Note: the PDK is modified. The flow below ran on ASAP7 with modified .lib files, in which the cells' delays, pin capacitances and power were randomly rescaled. The results are therefore not those of the original ASAP7. The other PDK files (.lef, .gds, wire RC) are unchanged.

==> config.mk <==
export PLATFORM = asap7
export DESIGN_NAME = iob2axi_burst_ctrl
export DESIGN_NICKNAME = d
export VERILOG_FILES = /design/src/rtl/iob2axi_burst_ctrl.sv
export SDC_FILE = /design/constraint.sdc
export NUM_CORES = 1
export LEC_CHECK = 0
export BUFFER_PORTS_ARGS = -buffer_cell BUFx4_ASAP7_75t_R
export CORE_MARGIN = 1
export CORE_UTILIZATION = 50
export CORNER = TC
export CTS_CLUSTER_DIAMETER = 10
export DETAILED_ROUTE_END_ITERATION = 10
export GPL_TIMING_DRIVEN = 0
export PLACE_DENSITY = 0.73
export SLEW_MARGIN = 30
export SYNTH_ARGS = -nofsm -noshare
export SYNTH_HDL_FRONTEND = slang
export SYNTH_SLANG_ARGS = --single-unit
export TC_NLDM_LIB_FILES = /design/modified/asap7sc7p5t_AO_RVT_TT_nldm_211120.lib /design/modified/asap7sc7p5t_INVBUF_RVT_TT_nldm_220122.lib /design/modified/asap7sc7p5t_OA_RVT_TT_nldm_211120.lib /design/modified/asap7sc7p5t_SIMPLE_RVT_TT_nldm_211120.lib /design/modified/asap7sc7p5t_SEQ_RVT_TT_nldm_220123.lib
export TNS_END_PERCENT = 20
==> constraint.sdc <==
# times in ps, capacitances in fF
create_clock -name clk -period 2690 [get_ports clk]
set_input_delay 807 -clock clk [delete_from_list [all_inputs] [get_ports clk]]
set_output_delay 807 -clock clk [all_outputs]
set_load 2 [all_outputs]
==> src/rtl/iob2axi_burst_ctrl.sv <==
// Splits one transfer request into AXI4 bursts (max 2^AXI_LEN_W beats, no 4 KB crossing)
// and sequences the read/write engines. Define IOB2AXI_ABORT_ON_ERR_EN to stop on the first engine error.
module iob2axi_burst_ctrl #(
  parameter int unsigned AXI_ADDR_W = 32,
  parameter int unsigned AXI_DATA_W = 32,
  parameter int unsigned AXI_LEN_W  = 8,
  parameter int unsigned XFER_LEN_W = 16
) (
  input  logic                  clk,
  input  logic                  rst,
  input  logic                  run,
  input  logic                  direction,
  input  logic [AXI_ADDR_W-1:0] addr,
  input  logic [XFER_LEN_W-1:0] length,
  output logic                  ready,
  output logic                  error,
  output logic                  eng_run_rd,
  output logic                  eng_run_wr,
  output logic [AXI_ADDR_W-1:0] eng_addr,
  output logic [AXI_LEN_W-1:0]  eng_length,
  input  logic                  eng_ready_rd,
  input  logic                  eng_ready_wr,
  input  logic                  eng_error_rd,
  input  logic                  eng_error_wr
);

  localparam int unsigned BYTES = AXI_DATA_W / 8;
  localparam int unsigned LOG2B = $clog2(BYTES);
  localparam int unsigned CW    = (XFER_LEN_W > AXI_LEN_W + 13) ? XFER_LEN_W : AXI_LEN_W + 13;
  localparam logic [AXI_ADDR_W-1:0] ADDR_MASK = ~AXI_ADDR_W'(BYTES - 1);
  localparam logic [AXI_LEN_W:0]    BEATS_ONE = 1;

  typedef enum logic [2:0] {
    S_IDLE,
    S_CALC,
    S_ISSUE,
    S_WAIT_FIRST,
    S_WAIT
  } state_t;

  state_t                  state_q, state_d;
  logic [AXI_ADDR_W-1:0]   cur_addr_q, cur_addr_d;
  logic [XFER_LEN_W-1:0]   remaining_q, remaining_d;
  logic                    dir_q, dir_d;
  logic [AXI_LEN_W:0]      beats_q, beats_d;
  logic [AXI_LEN_W-1:0]    len_q, len_d;
  logic                    err_q, err_d;

  logic [CW-1:0]           to4k, rem_ext, max_ext;
  logic [AXI_LEN_W:0]      beats_calc;
  logic [AXI_ADDR_W-1:0]   step_bytes;
  logic                    sel_ready, sel_err;

  // Selecting the winning operand by full-width compares keeps every bit significant
  // and avoids truncating before the minimum is known.
  always_comb begin
    to4k    = (CW'(4096) - CW'(cur_addr_q[11:0])) >> LOG2B;
    rem_ext = CW'(remaining_q);
    max_ext = CW'(1) << AXI_LEN_W;
    if (rem_ext <= to4k && rem_ext <= max_ext) begin
      beats_calc = rem_ext[AXI_LEN_W:0];
    end else if (to4k <= max_ext) begin
      beats_calc = to4k[AXI_LEN_W:0];
    end else begin
      beats_calc = max_ext[AXI_LEN_W:0];
    end
  end

  assign step_bytes = AXI_ADDR_W'(beats_q) << LOG2B;
  assign sel_ready  = dir_q ? eng_ready_wr : eng_ready_rd;
  assign sel_err    = dir_q ? eng_error_wr : eng_error_rd;

  always_comb begin
    state_d     = state_q;
    cur_addr_d  = cur_addr_q;
    remaining_d = remaining_q;
    dir_d       = dir_q;
    beats_d     = beats_q;
    len_d       = len_q;
    err_d       = err_q;
    case (state_q)
      S_IDLE: begin
        if (run && length != '0) begin
          cur_addr_d  = addr & ADDR_MASK;
          remaining_d = length;
          dir_d       = direction;
          err_d       = 1'b0;
          state_d     = S_CALC;
        end
      end
      S_CALC: begin
        beats_d = beats_calc;
        len_d   = AXI_LEN_W'(beats_calc - BEATS_ONE);
        state_d = S_ISSUE;
      end
      S_ISSUE:      state_d = S_WAIT_FIRST;
      // The engine still reports ready on the cycle right after the pulse.
      S_WAIT_FIRST: state_d = S_WAIT;
      S_WAIT: begin
        if (sel_ready) begin
          err_d       = err_q | sel_err;
          cur_addr_d  = cur_addr_q + step_bytes;
          remaining_d = remaining_q - XFER_LEN_W'(beats_q);
          state_d     = (remaining_d == '0) ? S_IDLE : S_CALC;
`ifdef IOB2AXI_ABORT_ON_ERR_EN
          if (sel_err) state_d = S_IDLE;
`endif
        end
      end
      default: state_d = S_IDLE;
    endcase
  end

  always_ff @(posedge clk) begin
    if (rst) begin
      state_q     <= S_IDLE;
      cur_addr_q  <= '0;
      remaining_q <= '0;
      dir_q       <= 1'b0;
      beats_q     <= '0;
      len_q       <= '0;
      err_q       <= 1'b0;
    end else begin
      state_q     <= state_d;
      cur_addr_q  <= cur_addr_d;
      remaining_q <= remaining_d;
      dir_q       <= dir_d;
      beats_q     <= beats_d;
      len_q       <= len_d;
      err_q       <= err_d;
    end
  end

  assign ready      = (state_q == S_IDLE);
  assign error      = err_q;
  assign eng_run_rd = (state_q == S_ISSUE) && !dir_q;
  assign eng_run_wr = (state_q == S_ISSUE) && dir_q;
  assign eng_addr   = cur_addr_q;
  assign eng_length = len_q;

endmodule
==> asap7_excerpts/config.mk <==
# Some lines of asap7/config.mk
# The design's config.mk overrides what is set with ?=.
export DONT_USE_CELLS          = *x1p*_ASAP7* *xp*_ASAP7*
export DONT_USE_CELLS          += SDF* ICG*
export IO_PLACER_H             ?= M4
export IO_PLACER_V             ?= M5
export PLACE_DENSITY ?= 0.60
export MIN_ROUTING_LAYER       ?= M2
export MIN_CLK_ROUTING_LAYER   ?= M4
export MAX_ROUTING_LAYER       ?= M7
==> asap7_excerpts/tech.lef <==
# Some lines of asap7/lef/asap7_tech_1x_201209.lef
LAYER M1
  TYPE ROUTING ;
  DIRECTION VERTICAL ;
  PITCH 0.036 ;
  WIDTH 0.018 ;
END M1
LAYER M2
  TYPE ROUTING ;
  DIRECTION HORIZONTAL ;
  WIDTH 0.018 ;
  PITCH 0.045 0.036 ;
END M2
LAYER M3
  TYPE ROUTING ;
  DIRECTION VERTICAL ;
  PITCH 0.036 ;
  WIDTH 0.018 ;
END M3
LAYER M4
  TYPE ROUTING ;
  DIRECTION HORIZONTAL ;
  PITCH 0.048 ;
  WIDTH 0.024 ;
END M4
LAYER M5
  TYPE ROUTING ;
  DIRECTION VERTICAL ;
  PITCH 0.048 ;
  WIDTH 0.024 ;
END M5
LAYER M6
  TYPE ROUTING ;
  DIRECTION HORIZONTAL ;
  PITCH 0.064 ;
  WIDTH 0.032 ;
END M6
LAYER M7
  TYPE ROUTING ;
  DIRECTION VERTICAL ;
  PITCH 0.064 ;
  WIDTH 0.032 ;
  TYPE ROUTING ;
  DIRECTION VERTICAL ;
END M7
# Some lines of asap7/lef/asap7sc7p5t_28_R_1x_220121a.lef
SITE asap7sc7p5t
  CLASS CORE ;
  SIZE 0.054 BY 0.270 ;
END asap7sc7p5t
==> asap7_excerpts/setRC.tcl <==
# Some lines of asap7/setRC.tcl
# kohm/um and fF/um, for estimates until the routed wires are extracted.
set_layer_rc -layer M2 -resistance 4.62311E-02 -capacitance 1.84542E-01
set_layer_rc -layer M3 -resistance 3.63251E-02 -capacitance 1.53955E-01
set_layer_rc -layer M4 -resistance 2.03083E-02 -capacitance 1.89434E-01
set_layer_rc -layer M5 -resistance 1.93005E-02 -capacitance 1.71593E-01
set_layer_rc -layer M6 -resistance 1.18619E-02 -capacitance 1.76146E-01
set_layer_rc -layer M7 -resistance 1.25311E-02 -capacitance 1.47030E-01
set_wire_rc -signal -resistance 3.23151E-02 -capacitance 1.73323E-01
set_wire_rc -clock -resistance 5.13971E-02 -capacitance 1.44549E-01
==> asap7_excerpts/modified/cells.lib <==
/* Modified .lib (not the original ASAP7 values) */
/* An excerpt, not the whole library; the values are the modified ones that the flow read. It holds,
   for a selection of cell families, the type with the most instances after synthesis of run 1. Some
   cells of the worst setup path after layout of run 1 are included. Delay tables are given for some
   arcs of that path, cut to the rows and columns near its slews and loads. The other tables are
   samples, cut to their first index points. All files have the units and conditions of the first.
   Everything else is left out. */
/* /design/modified/asap7sc7p5t_AO_RVT_TT_nldm_211120.lib (modified) */
library (asap7sc7p5t_AO_RVT_TT_nldm_211120) {
  delay_model : table_lookup;
  capacitive_load_unit (1,ff);
  leakage_power_unit : "1pW";
  time_unit : "1ps";
  voltage_unit : "1V";
  input_threshold_pct_fall : 50;
  input_threshold_pct_rise : 50;
  nom_voltage : 0.7;
  output_threshold_pct_fall : 50;
  output_threshold_pct_rise : 50;
  slew_lower_threshold_pct_fall : 10;
  slew_lower_threshold_pct_rise : 10;
  slew_upper_threshold_pct_fall : 90;
  slew_upper_threshold_pct_rise : 90;
  lu_table_template (delay_template_7x7_x1) {
    variable_1 : input_net_transition;
    variable_2 : total_output_net_capacitance;
  }
  cell (AO21x1_ASAP7_75t_R) {
    area : 0.08748;
    leakage_power () {
      value : 84.9331;
    }
    pin (Y) {
      direction : output;
      function : "(A1 * A2) + (B)";
    }
    pin (A1) {
      direction : input;
      capacitance : 0.45594;
      rise_capacitance : 0.45594;
      fall_capacitance : 0.448933;
    }
    pin (A2) {
      direction : input;
      capacitance : 0.467416;
      rise_capacitance : 0.467416;
      fall_capacitance : 0.46708;
    }
    pin (B) {
      direction : input;
      capacitance : 0.468004;
      rise_capacitance : 0.462898;
      fall_capacitance : 0.468004;
    }
  }
  cell (AOI21x1_ASAP7_75t_R) {
    area : 0.11664;
    pin (Y) {
      direction : output;
      function : "(!A1 * !B) + (!A2 * !B)";
      timing () {
        related_pin : "A2";
        timing_sense : negative_unate;
        timing_type : combinational;
        cell_fall (delay_template_7x7_x1) {
          index_1 ("20, 40, 80");
          index_2 ("0.72, 1.44");
          values ( \
            "18.5307, 22.5808", \
            "23.4586, 28.3572", \
            "30.0315, 36.4876" \
          );
        }
      }
    }
    pin (A1) {
      direction : input;
      capacitance : 0.912266;
      rise_capacitance : 0.901041;
      fall_capacitance : 0.912266;
    }
    pin (A2) {
      direction : input;
      capacitance : 0.789897;
      rise_capacitance : 0.789897;
      fall_capacitance : 0.789221;
    }
    pin (B) {
      direction : input;
      capacitance : 0.930183;
      rise_capacitance : 0.930183;
      fall_capacitance : 0.928568;
    }
  }
}
/* /design/modified/asap7sc7p5t_INVBUF_RVT_TT_nldm_220122.lib (modified) */
library (asap7sc7p5t_INVBUF_RVT_TT_nldm_211120) {
  lu_table_template (delay_template_7x7_x1) {
    variable_1 : input_net_transition;
    variable_2 : total_output_net_capacitance;
  }
  power_lut_template (power_template_7x7_x1) {
    variable_1 : input_transition_time;
    variable_2 : total_output_net_capacitance;
  }
  cell (BUFx2_ASAP7_75t_R) {
    area : 0.0729;
    leakage_power () {
      value : 83.2199;
    }
    pin (Y) {
      direction : output;
      function : "A";
      timing () {
        related_pin : "A";
        timing_sense : positive_unate;
        timing_type : combinational;
        cell_rise (delay_template_7x7_x1) {
          index_1 ("20, 40, 80, 160");
          index_2 ("5.76, 11.52");
          values ( \
            "37.8421, 51.6479", \
            "44.5475, 58.4123", \
            "53.538, 67.4773", \
            "65.6365, 79.609" \
          );
        }
        cell_fall (delay_template_7x7_x1) {
          index_1 ("20, 40");
          index_2 ("5.76, 11.52");
          values ( \
            "38.4186, 50.1554", \
            "46.4468, 58.1081" \
          );
        }
      }
      internal_power () {
        related_pin : "A";
        rise_power (power_template_7x7_x1) {
          index_1 ("5, 10, 20");
          index_2 ("1.44, 2.88");
          values ( \
            "0.10949, 0.114726", \
            "0.107193, 0.111994", \
            "0.102413, 0.105478" \
          );
        }
      }
    }
    pin (A) {
      direction : input;
      capacitance : 0.496879;
      rise_capacitance : 0.496879;
      fall_capacitance : 0.496834;
    }
  }
  cell (INVx1_ASAP7_75t_R) {
    area : 0.04374;
    leakage_power () {
      value : 31.2069;
    }
    pin (Y) {
      direction : output;
      function : "!A";
      timing () {
        related_pin : "A";
        timing_sense : negative_unate;
        timing_type : combinational;
        cell_rise (delay_template_7x7_x1) {
          index_1 ("5, 10, 20");
          index_2 ("0.72, 1.44, 2.88");
          values ( \
            "10.8442, 15.4508, 24.4535", \
            "13.658, 18.237, 27.1813", \
            "18.2013, 23.9717, 33.2284" \
          );
        }
      }
    }
    pin (A) {
      direction : input;
      capacitance : 0.508341;
      rise_capacitance : 0.508341;
      fall_capacitance : 0.508111;
    }
  }
}
/* /design/modified/asap7sc7p5t_OA_RVT_TT_nldm_211120.lib (modified) */
library (asap7sc7p5t_OA_RVT_TT_nldm_211120) {
  lu_table_template (delay_template_7x7_x1) {
    variable_1 : input_net_transition;
    variable_2 : total_output_net_capacitance;
  }
  cell (OA21x2_ASAP7_75t_R) {
    area : 0.10206;
    leakage_power () {
      value : 202.717;
    }
    pin (Y) {
      direction : output;
      function : "(A1 * B) + (A2 * B)";
    }
    pin (A1) {
      direction : input;
      capacitance : 0.482575;
      rise_capacitance : 0.476016;
      fall_capacitance : 0.482575;
    }
    pin (A2) {
      direction : input;
      capacitance : 0.508855;
      rise_capacitance : 0.508014;
      fall_capacitance : 0.508855;
    }
    pin (B) {
      direction : input;
      capacitance : 0.498209;
      rise_capacitance : 0.498209;
      fall_capacitance : 0.491647;
    }
  }
  cell (OAI21x1_ASAP7_75t_R) {
    area : 0.11664;
    pin (Y) {
      direction : output;
      function : "(!A1 * !A2) + (!B)";
      timing () {
        related_pin : "A1";
        timing_sense : negative_unate;
        timing_type : combinational;
        cell_rise (delay_template_7x7_x1) {
          index_1 ("40, 80, 160");
          index_2 ("0.72, 1.44, 2.88");
          values ( \
            "32.5535, 39.2275, 50.5876", \
            "42.8211, 51.5958, 66.7255", \
            "56.802, 68.5183, 88.6743" \
          );
        }
      }
    }
    pin (A1) {
      direction : input;
      capacitance : 0.967788;
      rise_capacitance : 0.967788;
      fall_capacitance : 0.954434;
    }
    pin (A2) {
      direction : input;
      capacitance : 0.828672;
      rise_capacitance : 0.828672;
      fall_capacitance : 0.828607;
    }
    pin (B) {
      direction : input;
      capacitance : 1.0881;
      rise_capacitance : 1.08624;
      fall_capacitance : 1.0881;
    }
  }
}
/* /design/modified/asap7sc7p5t_SIMPLE_RVT_TT_nldm_211120.lib (modified) */
library (asap7sc7p5t_SIMPLE_RVT_TT_nldm_211120) {
  lu_table_template (delay_template_7x7_x1) {
    variable_1 : input_net_transition;
    variable_2 : total_output_net_capacitance;
  }
  power_lut_template (power_template_7x7_x1) {
    variable_1 : input_transition_time;
    variable_2 : total_output_net_capacitance;
  }
  cell (AND2x2_ASAP7_75t_R) {
    area : 0.08748;
    leakage_power () {
      value : 104.85;
    }
    pin (Y) {
      direction : output;
      function : "(A * B)";
      timing () {
        related_pin : "B";
        timing_sense : positive_unate;
        timing_type : combinational;
        cell_rise (delay_template_7x7_x1) {
          index_1 ("5, 10, 20");
          index_2 ("1.44, 2.88, 5.76");
          values ( \
            "28.3056, 33.5796, 42.7672", \
            "30.7213, 35.9852, 45.1401", \
            "35.1715, 40.3966, 49.5787" \
          );
        }
      }
    }
    pin (A) {
      direction : input;
      capacitance : 0.41566;
      rise_capacitance : 0.41566;
      fall_capacitance : 0.404289;
    }
    pin (B) {
      direction : input;
      capacitance : 0.452637;
      rise_capacitance : 0.452381;
      fall_capacitance : 0.452637;
    }
  }
  cell (MAJx2_ASAP7_75t_R) {
    area : 0.13122;
    leakage_power () {
      value : 131.749;
    }
    pin (Y) {
      direction : output;
      function : "(A * B) + (A * C) + (B * C)";
      timing () {
        related_pin : "A";
        timing_sense : positive_unate;
        timing_type : combinational;
        cell_rise (delay_template_7x7_x1) {
          index_1 ("5, 10");
          index_2 ("1.44, 2.88");
          values ( \
            "22.4607, 26.4463", \
            "23.9896, 27.9673" \
          );
        }
      }
    }
    pin (A) {
      direction : input;
      capacitance : 0.573713;
      rise_capacitance : 0.573364;
      fall_capacitance : 0.573713;
    }
    pin (B) {
      direction : input;
      capacitance : 1.0826;
      rise_capacitance : 1.07402;
      fall_capacitance : 1.0826;
    }
    pin (C) {
      direction : input;
      capacitance : 0.92065;
      rise_capacitance : 0.92065;
      fall_capacitance : 0.919851;
    }
  }
  cell (NAND2x1_ASAP7_75t_R) {
    area : 0.08748;
    leakage_power () {
      value : 81.1996;
    }
    pin (Y) {
      direction : output;
      function : "(!A) + (!B)";
    }
    pin (A) {
      direction : input;
      capacitance : 1.0595;
      rise_capacitance : 1.0595;
      fall_capacitance : 1.02075;
    }
    pin (B) {
      direction : input;
      capacitance : 1.05965;
      rise_capacitance : 1.05806;
      fall_capacitance : 1.05965;
    }
  }
  cell (NAND3x1_ASAP7_75t_R) {
    area : 0.16038;
    pin (Y) {
      direction : output;
      function : "(!A) + (!B) + (!C)";
      timing () {
        related_pin : "C";
        timing_sense : negative_unate;
        timing_type : combinational;
        cell_rise (delay_template_7x7_x1) {
          index_1 ("10, 20, 40");
          index_2 ("2.88, 5.76");
          values ( \
            "25.4986, 37.328", \
            "29.2024, 41.0975", \
            "36.8763, 48.8264" \
          );
        }
      }
    }
    pin (A) {
      direction : input;
      capacitance : 1.38413;
      rise_capacitance : 1.38296;
      fall_capacitance : 1.38413;
    }
    pin (B) {
      direction : input;
      capacitance : 1.34855;
      rise_capacitance : 1.34855;
      fall_capacitance : 1.29167;
    }
    pin (C) {
      direction : input;
      capacitance : 1.29256;
      rise_capacitance : 1.29256;
      fall_capacitance : 1.23031;
    }
  }
  cell (NOR2x1_ASAP7_75t_R) {
    area : 0.08748;
    leakage_power () {
      value : 86.9866;
    }
    pin (Y) {
      direction : output;
      function : "(!A * !B)";
      timing () {
        related_pin : "A";
        timing_sense : negative_unate;
        timing_type : combinational;
        cell_rise (delay_template_7x7_x1) {
          index_1 ("5, 10");
          index_2 ("0.72, 1.44");
          values ( \
            "9.78094, 12.7377", \
            "11.3655, 14.3456" \
          );
        }
      }
    }
    pin (A) {
      direction : input;
      capacitance : 1.06144;
      rise_capacitance : 1.02157;
      fall_capacitance : 1.06144;
    }
    pin (B) {
      direction : input;
      capacitance : 1.07821;
      rise_capacitance : 1.07821;
      fall_capacitance : 1.07559;
    }
  }
  cell (OR3x1_ASAP7_75t_R) {
    area : 0.08748;
    leakage_power () {
      value : 92.8593;
    }
    pin (Y) {
      direction : output;
      function : "(A) + (B) + (C)";
    }
    pin (A) {
      direction : input;
      capacitance : 0.621084;
      rise_capacitance : 0.621084;
      fall_capacitance : 0.618883;
    }
    pin (B) {
      direction : input;
      capacitance : 0.580715;
      rise_capacitance : 0.56883;
      fall_capacitance : 0.580715;
    }
    pin (C) {
      direction : input;
      capacitance : 0.581015;
      rise_capacitance : 0.568022;
      fall_capacitance : 0.581015;
    }
  }
  cell (OR5x1_ASAP7_75t_R) {
    area : 0.11664;
    pin (Y) {
      direction : output;
      function : "(A) + (B) + (C) + (D) + (E)";
      timing () {
        related_pin : "E";
        timing_sense : positive_unate;
        timing_type : combinational;
        cell_fall (delay_template_7x7_x1) {
          index_1 ("20, 40");
          index_2 ("0.72, 1.44, 2.88, 5.76");
          values ( \
            "75.5271, 82.5878, 93.9444, 112.445", \
            "80.5668, 87.6489, 98.9895, 117.488" \
          );
        }
      }
    }
    pin (A) {
      direction : input;
      capacitance : 0.542494;
      rise_capacitance : 0.542494;
      fall_capacitance : 0.541062;
    }
    pin (B) {
      direction : input;
      capacitance : 0.49315;
      rise_capacitance : 0.481064;
      fall_capacitance : 0.49315;
    }
    pin (C) {
      direction : input;
      capacitance : 0.491406;
      rise_capacitance : 0.478973;
      fall_capacitance : 0.491406;
    }
    pin (D) {
      direction : input;
      capacitance : 0.492068;
      rise_capacitance : 0.479893;
      fall_capacitance : 0.492068;
    }
    pin (E) {
      direction : input;
      capacitance : 0.531241;
      rise_capacitance : 0.518184;
      fall_capacitance : 0.531241;
    }
  }
  cell (TIELOx1_ASAP7_75t_R) {
    area : 0.04374;
    leakage_power () {
      value : 1.97015;
    }
    pin (L) {
      direction : output;
      function : "0";
    }
  }
  cell (XNOR2x2_ASAP7_75t_R) {
    area : 0.16038;
    leakage_power () {
      value : 191.595;
    }
    pin (Y) {
      direction : output;
      function : "(A * B) + (!A * !B)";
      timing () {
        related_pin : "A";
        timing_sense : positive_unate;
        timing_type : combinational;
        when : "B";
        cell_rise (delay_template_7x7_x1) {
          index_1 ("5, 10");
          index_2 ("1.44, 2.88");
          values ( \
            "34.8568, 40.7394", \
            "36.6946, 42.5765" \
          );
        }
      }
      internal_power () {
        related_pin : "B";
        when : "!A";
        rise_power (power_template_7x7_x1) {
          index_1 ("5, 10");
          index_2 ("1.44, 2.88, 5.76");
          values ( \
            "0.293815, 0.298517, 0.303139", \
            "0.291439, 0.295947, 0.300399" \
          );
        }
      }
    }
    pin (A) {
      direction : input;
      capacitance : 0.826757;
      rise_capacitance : 0.823134;
      fall_capacitance : 0.826757;
    }
    pin (B) {
      direction : input;
      capacitance : 0.799296;
      rise_capacitance : 0.799296;
      fall_capacitance : 0.710404;
    }
  }
}
/* /design/modified/asap7sc7p5t_SEQ_RVT_TT_nldm_220123.lib (modified) */
library (asap7sc7p5t_SEQ_RVT_TT_nldm_220123) {
  lu_table_template (delay_template_7x7) {
    variable_1 : input_net_transition;
    variable_2 : total_output_net_capacitance;
  }
  power_lut_template (passive_power_template_7x1) {
    variable_1 : input_transition_time;
  }
  cell (DFFHQNx1_ASAP7_75t_R) {
    area : 0.2916;
    leakage_power () {
      value : 248.116;
    }
    pin (QN) {
      direction : output;
      function : "IQN";
      timing () {
        related_pin : "CLK";
        timing_sense : non_unate;
        timing_type : rising_edge;
        cell_rise (delay_template_7x7) {
          index_1 ("5, 10, 20");
          index_2 ("0.72, 1.44, 2.88");
          values ( \
            "43.1348, 47.6178, 54.9193", \
            "44.7224, 49.2105, 56.5136", \
            "47.72, 52.2094, 59.5117" \
          );
        }
      }
    }
    pin (CLK) {
      direction : input;
      capacitance : 0.569683;
      rise_capacitance : 0.56936;
      fall_capacitance : 0.569683;
      internal_power () {
        when : "(!D * !QN)";
        fall_power (passive_power_template_7x1) {
          index_1 ("5, 10, 20");
          values ( \
            "0.619744, 0.616037, 0.609666" \
          );
        }
      }
    }
    pin (D) {
      direction : input;
      capacitance : 0.670586;
      rise_capacitance : 0.670586;
      fall_capacitance : 0.666847;
    }
    ff (IQN,IQNN) {
      clocked_on : "CLK";
      next_state : "!D";
    }
  }
}
# results with the modified .lib
# After elaboration in Yosys (flattened, before gate mapping)
# Cells that the tools add are included.
dict set report classes {
  addsub 4
  order_cmp 3
  eq_ne 6
  muxes 17
  bitwise_logic 1
  reduce_logical 12
}
# operator count
set op_table {}
lappend op_table {{2-to-1 mux 32 bit} 2}
lappend op_table {{one-hot mux 32 bit (2 select lines)} 1}
lappend op_table {{adder 32 x 11 -> 32 bit} 1}
lappend op_table {{2-to-1 mux 16 bit} 2}
lappend op_table {{one-hot mux 16 bit (2 select lines)} 1}
lappend op_table {{<= comparator 16 x 19 -> 1 bit} 1}
lappend op_table {{<= comparator 19 x 9 -> 1 bit (second input constant)} 1}
lappend op_table {{2-to-1 mux 9 bit} 2}
lappend op_table {{<= comparator 16 x 9 -> 1 bit (second input constant)} 1}
lappend op_table {{logical NOT 16 bit} 1}
lappend op_table {{nonzero test 16 bit} 1}
lappend op_table {{subtractor 16 x 9 -> 16 bit} 1}
lappend op_table {{one-hot mux 3 bit (5 select lines)} 1}
lappend op_table {{subtractor 13 x 12 -> 14 bit (first input constant)} 1}
lappend op_table {{subtractor 8 x 1 -> 8 bit (second input constant)} 1}
lappend op_table {{== test 3 x 2 -> 1 bit (second input constant)} 2}
lappend op_table {{2-to-1 mux 3 bit} 2}
lappend op_table {{2-to-1 mux 1 bit} 5}
lappend op_table {{logical AND 1 bit} 4}
lappend op_table {{AND reduction 2 bit} 2}
lappend op_table {{== test 3 x 1 -> 1 bit (second input constant)} 1}
lappend op_table {{== test 3 bit (second input constant)} 1}
lappend op_table {{logical NOT 3 bit} 1}
lappend op_table {{AND reduction 3 bit} 1}
lappend op_table {{6 further kinds} 6}
dict set report word_totals {
  regBits 70
  in_bits 56
  out_inout_bits 44
  wordCells 50
}

# Logic depth before layout (Yosys ltp)
# Gate-level depths: netlist of run 1.
dict set report depth {
  ltp_word 5
  ltp_mapped 21
  depth_no_buf 20
}

# Worst setup path after synthesis of run 1
# OpenSTA, ideal clock, no wires.
dict set report synth_timing {
  kind {input-to-reg}
  startpoint {input port length[15]}
  endpoint {register remaining_q[9]}
  setup_ps 18.9
  t_arrival_ps 1236.9
  required_ps 2671.1
  path_slack_ps 1434.2
  cell_stages 10
  n_path_buf 3
  cell_sequence {OR4x1 > OR5x1 > OAI21x1 > AOI21x1 > BUFx2 > NAND3x1 > BUFx2 > BUFx2 > AO222x2 > AND2x2}
}
dict set report synth_between {
  elab_chain_cells 4
}
# element line
set synth_lines {}
lappend synth_lines {{start: declaration} 14} ;# input logic [XFER_LEN_W-1:0] length,
lappend synth_lines {{nonzero test 16 bit} 83} ;# if (run && length != '0) begin
lappend synth_lines {{logical AND 1 bit} 83}
lappend synth_lines {{inequality test 2 x 1 -> 1 bit (no line)} --}
lappend synth_lines {{AND reduction 3 bit (no line)} --}
lappend synth_lines {{end signal: assignment} 126} ;# remaining_q <= remaining_d;
lappend synth_lines {{end: declaration} 43} ;# logic [XFER_LEN_W-1:0] remaining_q, remaining_d;
# Every way passes these cells.
# A chain may end at the register's enable or synchronous reset.

# Worst setup path after layout of run 1
# Ends and elaborated chain as after synthesis.

# The excerpt's cells in the synthesized netlist of run 1
# cell count total_area_um2
set synth_cells_by_type {}
lappend synth_cells_by_type {BUFx2 79 5.759}
lappend synth_cells_by_type {INVx1 79 3.455}
lappend synth_cells_by_type {DFFHQNx1 68 19.829}
lappend synth_cells_by_type {OA21x2 38 3.878}
lappend synth_cells_by_type {NAND2x1 34 2.974}
lappend synth_cells_by_type {XNOR2x2 32 5.132}
lappend synth_cells_by_type {AND2x2 31 2.712}
lappend synth_cells_by_type {NOR2x1 30 2.624}
lappend synth_cells_by_type {AO21x1 29 2.537}
lappend synth_cells_by_type {MAJx2 21 2.756}
lappend synth_cells_by_type {AOI21x1 18 2.100}
lappend synth_cells_by_type {OR3x1 18 1.575}
lappend synth_cells_by_type {OAI21x1 9 1.050}
lappend synth_cells_by_type {OR5x1 8 0.933}
lappend synth_cells_by_type {NAND3x1 6 0.962}
lappend synth_cells_by_type {TIELOx1 1 0.044}
lappend synth_cells_by_type {{types not in the excerpt (23)} 194 24.334}
lappend synth_cells_by_type {total 695 82.654}

# Cell delays on the worst setup path of the routed design of run 1
# With extracted wires. A load is pins plus wire; the timer also models wire resistance, so a delay can differ from the table's value at that load.
dict set report layout_launch {
  kind {input-to-reg}
  input_arrival_ps 807.0
}
# cell pins edge_in_out wire_delay_in_ps input_transition_ps fanout output_load_fF arc_delay_ps t_out_ps
set layout_arcs {}
lappend layout_arcs {BUFx4 A->Y fall->fall 0.1 0.2 2 1.79 27.9 834.9}
lappend layout_arcs {OR4x1 D->Y fall->fall 0.2 13.4 1 0.62 58.8 894.0}
lappend layout_arcs {OR5x1 E->Y fall->fall 0.0 20.3 1 2.24 88.8 982.8}
lappend layout_arcs {OAI21x1 A1->Y fall->rise 0.5 43.6 2 1.50 40.8 1024.1}
lappend layout_arcs {AOI21x1 A2->Y rise->fall 0.1 46.8 2 1.06 27.0 1051.3}
lappend layout_arcs {BUFx2 A->Y fall->fall 0.1 30.9 10 7.07 45.0 1096.4}
lappend layout_arcs {NAND3x1 C->Y fall->rise 0.6 35.8 4 3.63 38.1 1135.1}
lappend layout_arcs {BUFx2 A->Y rise->rise 1.1 48.7 10 11.20 58.6 1194.8}
lappend layout_arcs {BUFx2 A->Y rise->rise 2.1 67.2 10 9.14 58.0 1254.9}
lappend layout_arcs {AO222x2 A2->Y rise->rise 1.9 56.4 1 0.52 59.0 1315.9}
lappend layout_arcs {AND2x2 B->Y rise->rise 0.0 19.8 1 0.73 32.5 1348.4}
dict set report layout_capture {
  t_arrival_ps 1348.4
  required_ps 2757.5
  path_slack_ps 1409.0
}

# results with the modified .lib
==> flow_metrics.py, run 1 <==
metrics = {
    "power": {
        "powerDensity_nw_per_um2": 2560,
        "leakagePower_nw": 71.9,
        "vdd_drop_max_mv": 0.566,
        "power.total_mw": 0.248,
    },
    "timing": {
        "fin_crit_ps": 1281,
        "hold_viol_final": 0,
        "finalSetupViolCount": 0,
        "setup_ws_ps": 1409,
        "clock.fmax_mhz": 781,
        "finalCritPeriodShare_pct": 47.6,
        "relSlewSlack_pct": 60.3,
        "max_slew.worst_pin.slew_ps": 127,
        "rsz0062_at_grt": "false",
        "setup_tns_ps": 0,
        "skew_ps": 5.44,
        "maxSlewViolCount": 0,
    },
    "placed_design": {
        "hpwl_um": 1710,
        "post_dp_cell_area_um2": 95.0,
        "numPortBuffers": 94,
        "gp_congestion": 0.594,
        "pre_cts_ws_ps": 1329,
    },
    "synthesis": {
        "yosysUniqueCellTypes": 39,
        "synth_compound_area_share_pct": 29.1,
        "avgSynthCellArea_um2": 0.119,
        "synth_top_area_share_pct": 24.0,
        "ys.flop_type": "DFFHQNx1",
        "synthArstFlopShare_pct": 0,
        "seq_area_frac_synth_pct": 24.0,
        "synth_common_cells": "BUFx2, INVx1, DFFHQNx1, OA21x2, NAND2x1",
        "synth_fa_ha_area_share_pct": 4.57,
        "synth.ff_latch_count": 68,
        "synth_top_cells_by_area": "DFFHQNx1, BUFx2, XNOR2x2, OA21x2, OA211x2",
        "synth_comb_area_leader": "compound AO/OA/AOI/OAI gates",
        "synth_top_cell_by_area": "DFFHQNx1",
        "ys_warn_count": 1,
        "mappedNetlistArea_um2": 82.7,
        "synth_xor_area_share_pct": 7.96,
        "synth-simple-area-share_pct": 22.2,
        "synth_cells": 695,
    },
    "finish": {
        "syn_to_final_growth_pct": 17.3,
        "finish.utilization_pct": 59.7,
        "final_layout_size_suffix_gt1_share_pct": 49.4,
        "antenna_cells": 0,
        "final_nets": 862,
        "fin_area_um2": 96.9,
    },
    "clock_network": {
        "cts_resized": 0,
        "cts_htree_levels": 3,
        "clock-sinks": 68,
        "clk_pin_slew_ps": 32,
        "cts_max_path_buffers": 2,
        "post-cts-setup-buffers": 0,
        "cts_made_buffers": 9,
        "tritoncts": "built",
        "root_buffer": "BUFx4",
        "hold_buffers": 0,
        "clk_latency_ps": 81,
    },
    "worst_hold_path": {
        "holdCritPathClass": "reg -> reg",
    },
    "critical_path": {
        "end_kind": "register",
        "max_stage_delay_ps": 89,
        "critical-path-top-delay-family": "simple AND/OR/NAND/NOR gates",
        "critPathKind": "in -> reg",
        "arrival_ps": 1348,
        "crit_buf_inv": 4,
        "cp.required_ps": 2757,
        "crit_top_cell": "BUFx2",
        "crit_path_max_fanout": 10,
        "worstSetupStartpointType": "input pin",
        "rrSetupSlack_ps": 1580,
        "slowest_stage": "OR5x1",
        "crit_path_cell_trace": "BUFx4 -> OR4x1 -> OR5x1 -> OAI21x1 -> AOI21x1 -> BUFx2 -> NAND3x1 -> BUFx2 -> BUFx2 -> AO222x2 -> AND2x2",
    },
    "job": {
        "cap_viol_max_count": 0,
    },
    "route": {
        "vias": 7038,
        "wl_per_cell_um": 2.45,
        "wl_um": 2210,
        "ant_nets": 0,
        "drt_first_pass_iters": 4,
        "drt_iter0_markers": 184,
        "drc_errors": 0,
        "via_per_inst": 7.82,
    },
    "floorplanning": {
        "fp-row-count": 47,
        "dieArea_um2": 221,
        "die_h_um": 14.9,
        "coreArea_um2": 162,
        "io_pins": 100,
        "start_util_pct": 50.9,
        "die_w_um": 14.9,
    },
    "grt": {
        "grt_util_all_layers_pct": 12.0,
        "grt_max_degree": 12,
        "grt_pass1_vias": 6413,
        "gr-total-overflow": 0,
        "grt_pass1_wl_um": 3330,
    },
    "outcome": {
        "status": "finished clean",
    },
}
## cells in the final DEF (no fill, tap or decap), drive strengths merged, types with 6 or more instances in the layout
| cell type | n |
|---|---|
| OR2 | 14 |
| BUF | 192 |
| OR4 | 10 |
| INV | 83 |
| XNOR2 | 32 |
| OR5 | 8 |
| AO22 | 7 |
| NOR2 | 30 |
| XOR2 | 9 |
| OR3 | 18 |
| AO32 | 17 |
| AO222 | 8 |
| NAND3 | 6 |
| AND2 | 31 |
| NAND2 | 34 |
| AND4 | 11 |
| AO21 | 29 |
| AND3 | 28 |
| OA21 | 38 |
| OAI21 | 9 |
| AO221 | 12 |
| AOI21 | 18 |
| DFFHQN | 68 |
| OA22 | 9 |
| AOI211 | 7 |
| OA211 | 33 |
| MAJ | 21 |
## routing by layer
metal / GRT usage [%] / routed length, um / part of all wire (%) / vias up
M1: - / - / - / 2628
M5: 3.78 / 80 / 3.6 / 0
M6: 0 / 0 / 0 / 0
M7: 0 / 0 / 0 / -
M3: 25.8 / 1120 / 51 / 515
M4: 2.84 / 232 / 11 / 93
M2: 25.5 / 775 / 35 / 3802
## registers in the layout (all words and copies together), names as in the netlist
signal       flops
error            1
beats_q          9
dir_q            1
state_q          3
eng_length       8
remaining_q     16
eng_addr        30
## power breakdown
group	total (mW)	leakage (nW)	switching, mW	internal [mW]
Combinational	0.167	53.8	0.0915	0.0757
Sequential	0.0605	16.5	0.00822	0.0523
Clock	0.0207	1.50	0.0134	0.00734
## layout make-up
class,instances,area (um^2)
Tie cell,2,0.0875
Buffer,86,6.60
Multi-Input combinational cell,461,52.7
Inverter,79,3.46
Clock inverter,4,0.379
Tap cell,94,2.74
Timing Repair Buffer,94,9.59
Fill cell,877,65.5
Clock buffer,12,1.53
Sequential cell,68,19.8
## path summary, 6_finish.rpt
kind                            depth (start not counted)              to          from
worst max-delay path                                   11  remaining_q[9]    length[15]
worst max register to register                         20    eng_addr[31]    beats_q[1]
worst min register to register                          1    eng_addr[15]  eng_addr[15]
worst min-delay path                                    1    eng_addr[15]  eng_addr[15]
## logic make-up after synthesis
family / after synthesis
AO/OA/AOI/OAI: 198
XOR/XNOR: 41
adder cells (fa/ha/maj): 26
buffers and inverters: 165
flip-flops: 68
other: 1
AND/OR/NAND/NOR: 196
## through the flow
stage | hold slack, ps | cells
floorplan | 65.0 | 696
global placement | 68.5 | 884
detailed placement | 68.9 | 884
CTS | 69.3 | 900
global route | 73.1 | 900
finish | 69.6 | 900
Power figures use the tool's default switching activity.
==> run 2, diff against run 1 <==
--- a/config.mk
+++ b/config.mk
@@ -12,7 +12,7 @@
 export CTS_CLUSTER_DIAMETER = 10
 export DETAILED_ROUTE_END_ITERATION = 10
 export GPL_TIMING_DRIVEN = 0
-export PLACE_DENSITY = 0.73
+export PLACE_DENSITY = 0.76
 export SLEW_MARGIN = 30
 export SYNTH_ARGS = -nofsm -noshare
 export SYNTH_HDL_FRONTEND = slang
==> constraint.sdc (replaced) <==
# times in ps, capacitances in fF
create_clock -name clk -period 1070 [get_ports clk]
set_input_delay 321 -clock clk [delete_from_list [all_inputs] [get_ports clk]]
set_output_delay 321 -clock clk [all_outputs]
set_load 2 [all_outputs]
# results with the modified .lib
==> flow_metrics.py, run 2 (synthesis gave the netlist of run 1 again) <==
metrics = {
    "clock_network": {
        "clk_pin_slew_ps": 30,
        "cts_max_path_buffers": 2,
        "root_buffer": "BUFx4",
        "cts_htree_levels": 3,
        "clk_latency_ps": 81,
        "cts_made_buffers": 9,
        "hold_buffers": 0,
        "clock-sinks": 68,
        "tritoncts": "built",
    },
    "critical_path": {
        "worstSetupStartpoint": "eng_addr[3]",
        "crit_buf_inv": 3,
        "crit_path_cell_trace": "BUFx6f -> INVx1 -> FAx1 -> MAJx2 -> MAJx2 -> MAJx2 -> MAJx2 -> MAJx2 -> MAJx2 -> INVx1 -> FAx1 -> OR4x1 -> OR4x1 -> OR5x1 -> OR4x1 -> OR5x1 -> NOR2x1 -> AND3x1 -> XNOR2x2 -> OA222x2 -> NOR2x1",
        "arrival_ps": 1115,
        "max_stage_delay_ps": 97,
        "critical-path-top-delay-family": "simple AND/OR/NAND/NOR gates",
        "crit_path_max_fanout": 8,
        "end_kind": "register",
        "critPathKind": "reg -> reg",
        "worstSetupStartpointType": "register",
        "cp.required_ps": 1138,
        "r2r_start": "eng_addr[3]",
        "crit_top_cell": "MAJx2",
        "slowest_stage": "OR4x1",
        "rrSetupSlack_ps": 23,
    },
    "finish": {
        "final_layout_size_suffix_gt1_share_pct": 49.8,
        "final_nets": 868,
        "antenna_cells": 0,
        "largest_reg_flops": 30,
        "final_common_cell": "BUFx4",
        "mostFrequentLayoutCells": "BUFx4, BUFx2, INVx1",
        "syn_to_final_growth_pct": 18.0,
        "instances_no_fill": 905,
        "fill_cells": 870,
    },
    "route": {
        "via_per_inst": 7.79,
        "vias": 7048,
        "wl_m4_um": 227,
        "wl_per_cell_um": 2.46,
        "drt_iter0_markers": 167,
        "drt_first_pass_iters": 4,
        "drc_errors": 0,
        "ant_nets": 0,
        "wl_um": 2230,
        "wl_m2_um": 776,
        "m3_length_um": 1170,
    },
    "floorplanning": {
        "start_util_pct": 50.9,
        "dieArea_um2": 221,
        "die_w_um": 14.9,
        "coreArea_um2": 162,
        "fp-row-count": 47,
        "io_pins": 100,
        "die_h_um": 14.9,
    },
    "power": {
        "clock_power_share_pct": 8.4,
        "powerDensity_nw_per_um2": 6440,
        "power_frac_comb_pct": 67.3,
        "power.total_mw": 0.628,
        "internal_power_mw": 0.342,
        "seqPwrFrac_pct": 24.3,
        "p_switching_mw": 0.286,
        "swShare_pct": 45.5,
        "vdd_drop_max_mv": 1.75,
        "leakagePower_nw": 72.7,
    },
    "worst_hold_path": {
        "hp-start": "eng_addr[15]",
        "holdCritPathClass": "reg -> reg",
    },
    "timing": {
        "finalCritPeriodShare_pct": 97.9,
        "clock.fmax_mhz": 955,
        "rsz0062_at_grt": "false",
        "fin_crit_ps": 1047,
        "relSlewSlack_pct": 62.2,
        "finalSetupViolCount": 0,
        "hold_viol_final": 0,
        "hold_slack_ps": 70.0,
        "setup_tns_ps": 0,
        "maxSlewViolCount": 0,
        "max_slew.worst_pin.slew_ps": 121,
        "skew_ps": 6.03,
    },
    "grt": {
        "gr-total-overflow": 0,
        "grt_max_degree": 12,
        "grt_util_all_layers_pct": 12.0,
        "grt_pass1_wl_um": 3390,
        "grt_pass1_vias": 6530,
    },
    "placed_design": {
        "gp_congestion": 0.575,
        "hpwl_um": 1730,
        "numPortBuffers": 94,
        "dpl.cell_count": 884,
    },
    "job": {
        "cap_viol_max_count": 0,
    },
    "outcome": {
        "status": "finished clean",
    },
}
-- run 2: cell count changes in the layout (fill, tap and decap cells not counted) --
cell and change:
INVx2 +1, BUFx10 +1, INVx1 -1, INVx4 -2
BUFx3 +5, INVx6 +1
-- run 2: path summary, 6_finish.rpt --
kind | end | cells after the start
setup / recovery | eng_addr[31] | 21
hold / removal | eng_addr[15] | 1
setup reg to reg | eng_addr[31] | 21
hold reg to reg | eng_addr[15] | 1
-- run 2: power groups by stage --
stage	registers, mW	clock network, mW	logic, mW
final	0.152	0.0531	0.423
after global routing	0.154	0.0553	0.439
after CTS	0.152	0.0532	0.418
after detailed placement	0.156	0	0.416
after global placement	0.155	0	0.410
after floorplan	0.153	0	0.348
-- run 2: area by class of cell --
class / count / area (um^2) / area share, %
tap: 94 / 2.74 / 2.81
clock buffer: 12 / 1.65 / 1.69
buffer: 86 / 6.60 / 6.77
sequential: 68 / 19.8 / 20.3
inverter: 79 / 3.47 / 3.56
clock inverter: 3 / 0.321 / 0.329
tie: 2 / 0.0875 / 0.0897
multi-input combinational: 461 / 52.7 / 54.1
timing repair buffer: 100 / 10.1 / 10.4
-- run 2: per-stage QoR --
stage          area, um^2  utilization (%)  worst slack (ps)
2_1_floorplan        82.7                -              57.3
4_1_cts              97.0             59.7              1.72
3_3_place_gp         95.0             58.5             -14.9
5_1_grt              97.5             60.1             0.971
3_5_place_dp         95.0             58.5             -20.0
6_report             97.5             60.1              22.9
-- run 2: routing by layer --
layer  share of wire, %  track usage (%)  vias to the layer above
M1                    -                -                     2639
M2                   35             25.2                     3864
M3                   52             26.3                      476
M4                   10             3.60                       69
M5                  2.5             2.92                        0
M6                    0                0                        0
M7                    0                0                        -
-- run 2: what timing repair did --
action                                  4_1_cts  5_1_grt
endpoints found under the setup margin        1        1
hold endpoints to repair                      0        0
setup buffers                                 0        6
pin swaps                                     0        6
gates resized for setup                       1        0
==> run 3, diff against run 2 <==
--- a/config.mk
+++ b/config.mk
@@ -6,13 +6,14 @@
 export NUM_CORES = 1
 export LEC_CHECK = 0
 export BUFFER_PORTS_ARGS = -buffer_cell BUFx4_ASAP7_75t_R
-export CORE_MARGIN = 1
+export CORE_MARGIN = 2
 export CORE_UTILIZATION = 50
 export CORNER = TC
 export CTS_CLUSTER_DIAMETER = 10
 export DETAILED_ROUTE_END_ITERATION = 10
 export GPL_TIMING_DRIVEN = 0
 export PLACE_DENSITY = 0.76
+export RECOVER_POWER = 100
 export SLEW_MARGIN = 30
 export SYNTH_ARGS = -nofsm -noshare
 export SYNTH_HDL_FRONTEND = slang
# results with the modified .lib
==> flow_metrics.py, run 3 (synthesis gave the netlist of run 1 again) <==
metrics = {
    "outcome": {
        "status": "finished clean",
    },
    "timing": {
        "hold_slack_ps": 69.2,
        "max_slew.worst_pin.slew_ps": 124,
        "finalCritPeriodShare_pct": 97.7,
        "skew_ps": 6.32,
        "finalSetupViolCount": 0,
        "rsz0062_at_grt": "false",
        "maxSlewViolCount": 0,
        "relSlewSlack_pct": 61.2,
        "fin_crit_ps": 1045,
        "clock.fmax_mhz": 957,
        "hold_viol_final": 0,
    },
    "floorplanning": {
        "die_w_um": 16.9,
        "coreArea_um2": 162,
        "die_h_um": 16.9,
        "start_util_pct": 50.9,
        "io_pins": 100,
        "dieArea_um2": 284,
        "fp-row-count": 47,
    },
    "route": {
        "wl_m4_um": 273,
        "ant_nets": 0,
        "vias": 6994,
        "drt_first_pass_iters": 4,
        "drc_errors": 0,
        "wl_per_cell_um": 2.53,
        "drt_iter0_markers": 133,
        "wl_m2_um": 779,
        "wl_um": 2280,
        "via_per_inst": 7.75,
        "m3_length_um": 1130,
    },
    "critical_path": {
        "critPathKind": "reg -> reg",
        "max_stage_delay_ps": 97,
        "crit_path_max_fanout": 8,
        "r2r_start": "eng_addr[3]",
        "end_kind": "register",
        "rrSetupSlack_ps": 25,
        "worstSetupStartpointType": "register",
        "r2r_cells": 21,
        "worstSetupStartpoint": "eng_addr[3]",
        "cp.required_ps": 1138,
        "crit_top_cell": "MAJx2",
        "crit_path_cell_trace": "BUFx6f -> INVx1 -> FAx1 -> MAJx2 -> MAJx2 -> MAJx2 -> MAJx2 -> MAJx2 -> MAJx2 -> INVx1 -> FAx1 -> OR4x1 -> OR4x1 -> OR5x1 -> OR4x1 -> OR5x1 -> NOR2x1 -> AND3x1 -> XNOR2x2 -> OA222x2 -> NOR2x1",
        "r2r_end": "eng_addr[31]",
        "slowest_stage": "OR5x1",
        "arrival_ps": 1113,
    },
    "clock_network": {
        "clock-sinks": 68,
        "clk_latency_ps": 81,
        "hold_buffers": 0,
        "cts_max_path_buffers": 2,
        "cts_htree_levels": 3,
        "tritoncts": "built",
        "clk_pin_slew_ps": 30,
        "cts_made_buffers": 9,
        "root_buffer": "BUFx4",
    },
    "power": {
        "powerDensity_nw_per_um2": 6450,
        "leakagePower_nw": 72.0,
        "power_frac_comb_pct": 66.8,
        "vdd_drop_max_mv": 1.44,
        "seqPwrFrac_pct": 24.2,
        "p_switching_mw": 0.284,
        "power.total_mw": 0.627,
        "swShare_pct": 45.4,
        "internal_power_mw": 0.342,
        "clock_power_share_pct": 9.0,
    },
    "grt": {
        "grt_util_all_layers_pct": 9.59,
        "grt_pass1_vias": 6471,
        "grt_pass1_wl_um": 3450,
        "gr-total-overflow": 0,
        "grt_max_degree": 12,
    },
    "finish": {
        "finish.utilization_pct": 59.8,
        "largest_reg_flops": 30,
        "mostFrequentLayoutCells": "BUFx4, BUFx2, INVx1",
        "syn_to_final_growth_pct": 17.6,
        "final_nets": 865,
        "antenna_cells": 0,
        "final_layout_size_suffix_gt1_share_pct": 49.6,
        "final_common_cell": "BUFx4",
    },
    "worst_hold_path": {
        "min_to": "eng_addr[15]",
        "min_path_cells": 1,
        "hp-start": "eng_addr[15]",
        "holdCritPathClass": "reg -> reg",
    },
    "placed_design": {
        "hpwl_um": 1800,
        "numPortBuffers": 94,
        "gp_congestion": 0.591,
    },
    "job": {
        "cap_viol_max_count": 0,
    },
}
run 3: cell count changes in the layout (fill, tap and decap cells not counted), sizes merged:
cell,previous run,this run
INV,82,81
BUF,198,197
run 3: critical path: cells and delay by family, from the launching register on:
kind | cells | cell delay (ps)
simple gates | 8 | 519
fa+ha+maj | 8 | 267
buf+inv | 3 | 79
xor+xnor | 1 | 57
compound gates | 1 | 53
flops | 1 | 53
run 3: area by class of cell:
class	count	area, um^2
tie	2	0.0875
multi-input combinational	461	52.7
inverter	79	3.47
fill	837	65.2
clock inverter	2	0.233
buffer	86	6.34
tap	94	2.74
sequential	68	19.8
timing repair buffer	97	9.83
clock buffer	14	1.94
run 3: per-layer routing:
metal	global-route usage (%)	vias to the layer above	share of wire (%)
M7	0	-	0
M5	2.92	0	4.3
M2	19.3	3779	34
M3	20.1	496	50
M1	-	2634	-
M4	3.91	85	12
M6	0	0	0
run 3: repair_timing:
item	in CTS	in global routing
setup endpoints to repair	1	1
resized for setup	1	0
cloned	0	0
setup buffers	1	2
pin swaps	1	3
run 3: how the worst max path moves through the flow:
stage | to | slack [ps]
global route | eng_addr[31] | 3
global placement | eng_addr[31] | -18
detailed placement | eng_addr[31] | -22
finish | eng_addr[31] | 25
CTS | eng_addr[31] | 9
floorplan | eng_addr[31] | 57
run 3: power by group through the flow:
| stage | registers [mW] | clock network, mW | logic [mW] |
|---|---|---|---|
| 3_5_place_dp | 0.156 | 0 | 0.416 |
| 2_1_floorplan | 0.153 | 0 | 0.348 |
| 3_3_place_gp | 0.155 | 0 | 0.411 |
| 5_1_grt | 0.154 | 0.0581 | 0.437 |
| 6_report | 0.152 | 0.0562 | 0.419 |
| 4_1_cts | 0.152 | 0.0560 | 0.418 |
run 3: metrics by stage:
step | setup slack [ps] | instances | TNS [ps] | cell area, um^2
6_report | 25.1 | 903 | 0 | 97.2
5_1_grt | 3.46 | 903 | 0 | 97.2
4_1_cts | 9.48 | 901 | 0 | 97.3
3_5_place_dp | -22.4 | 884 | -22.4 | 95.0
3_3_place_gp | -18.3 | 884 | -18.3 | 95.0
2_1_floorplan | 57.3 | 696 | 0 | 82.7
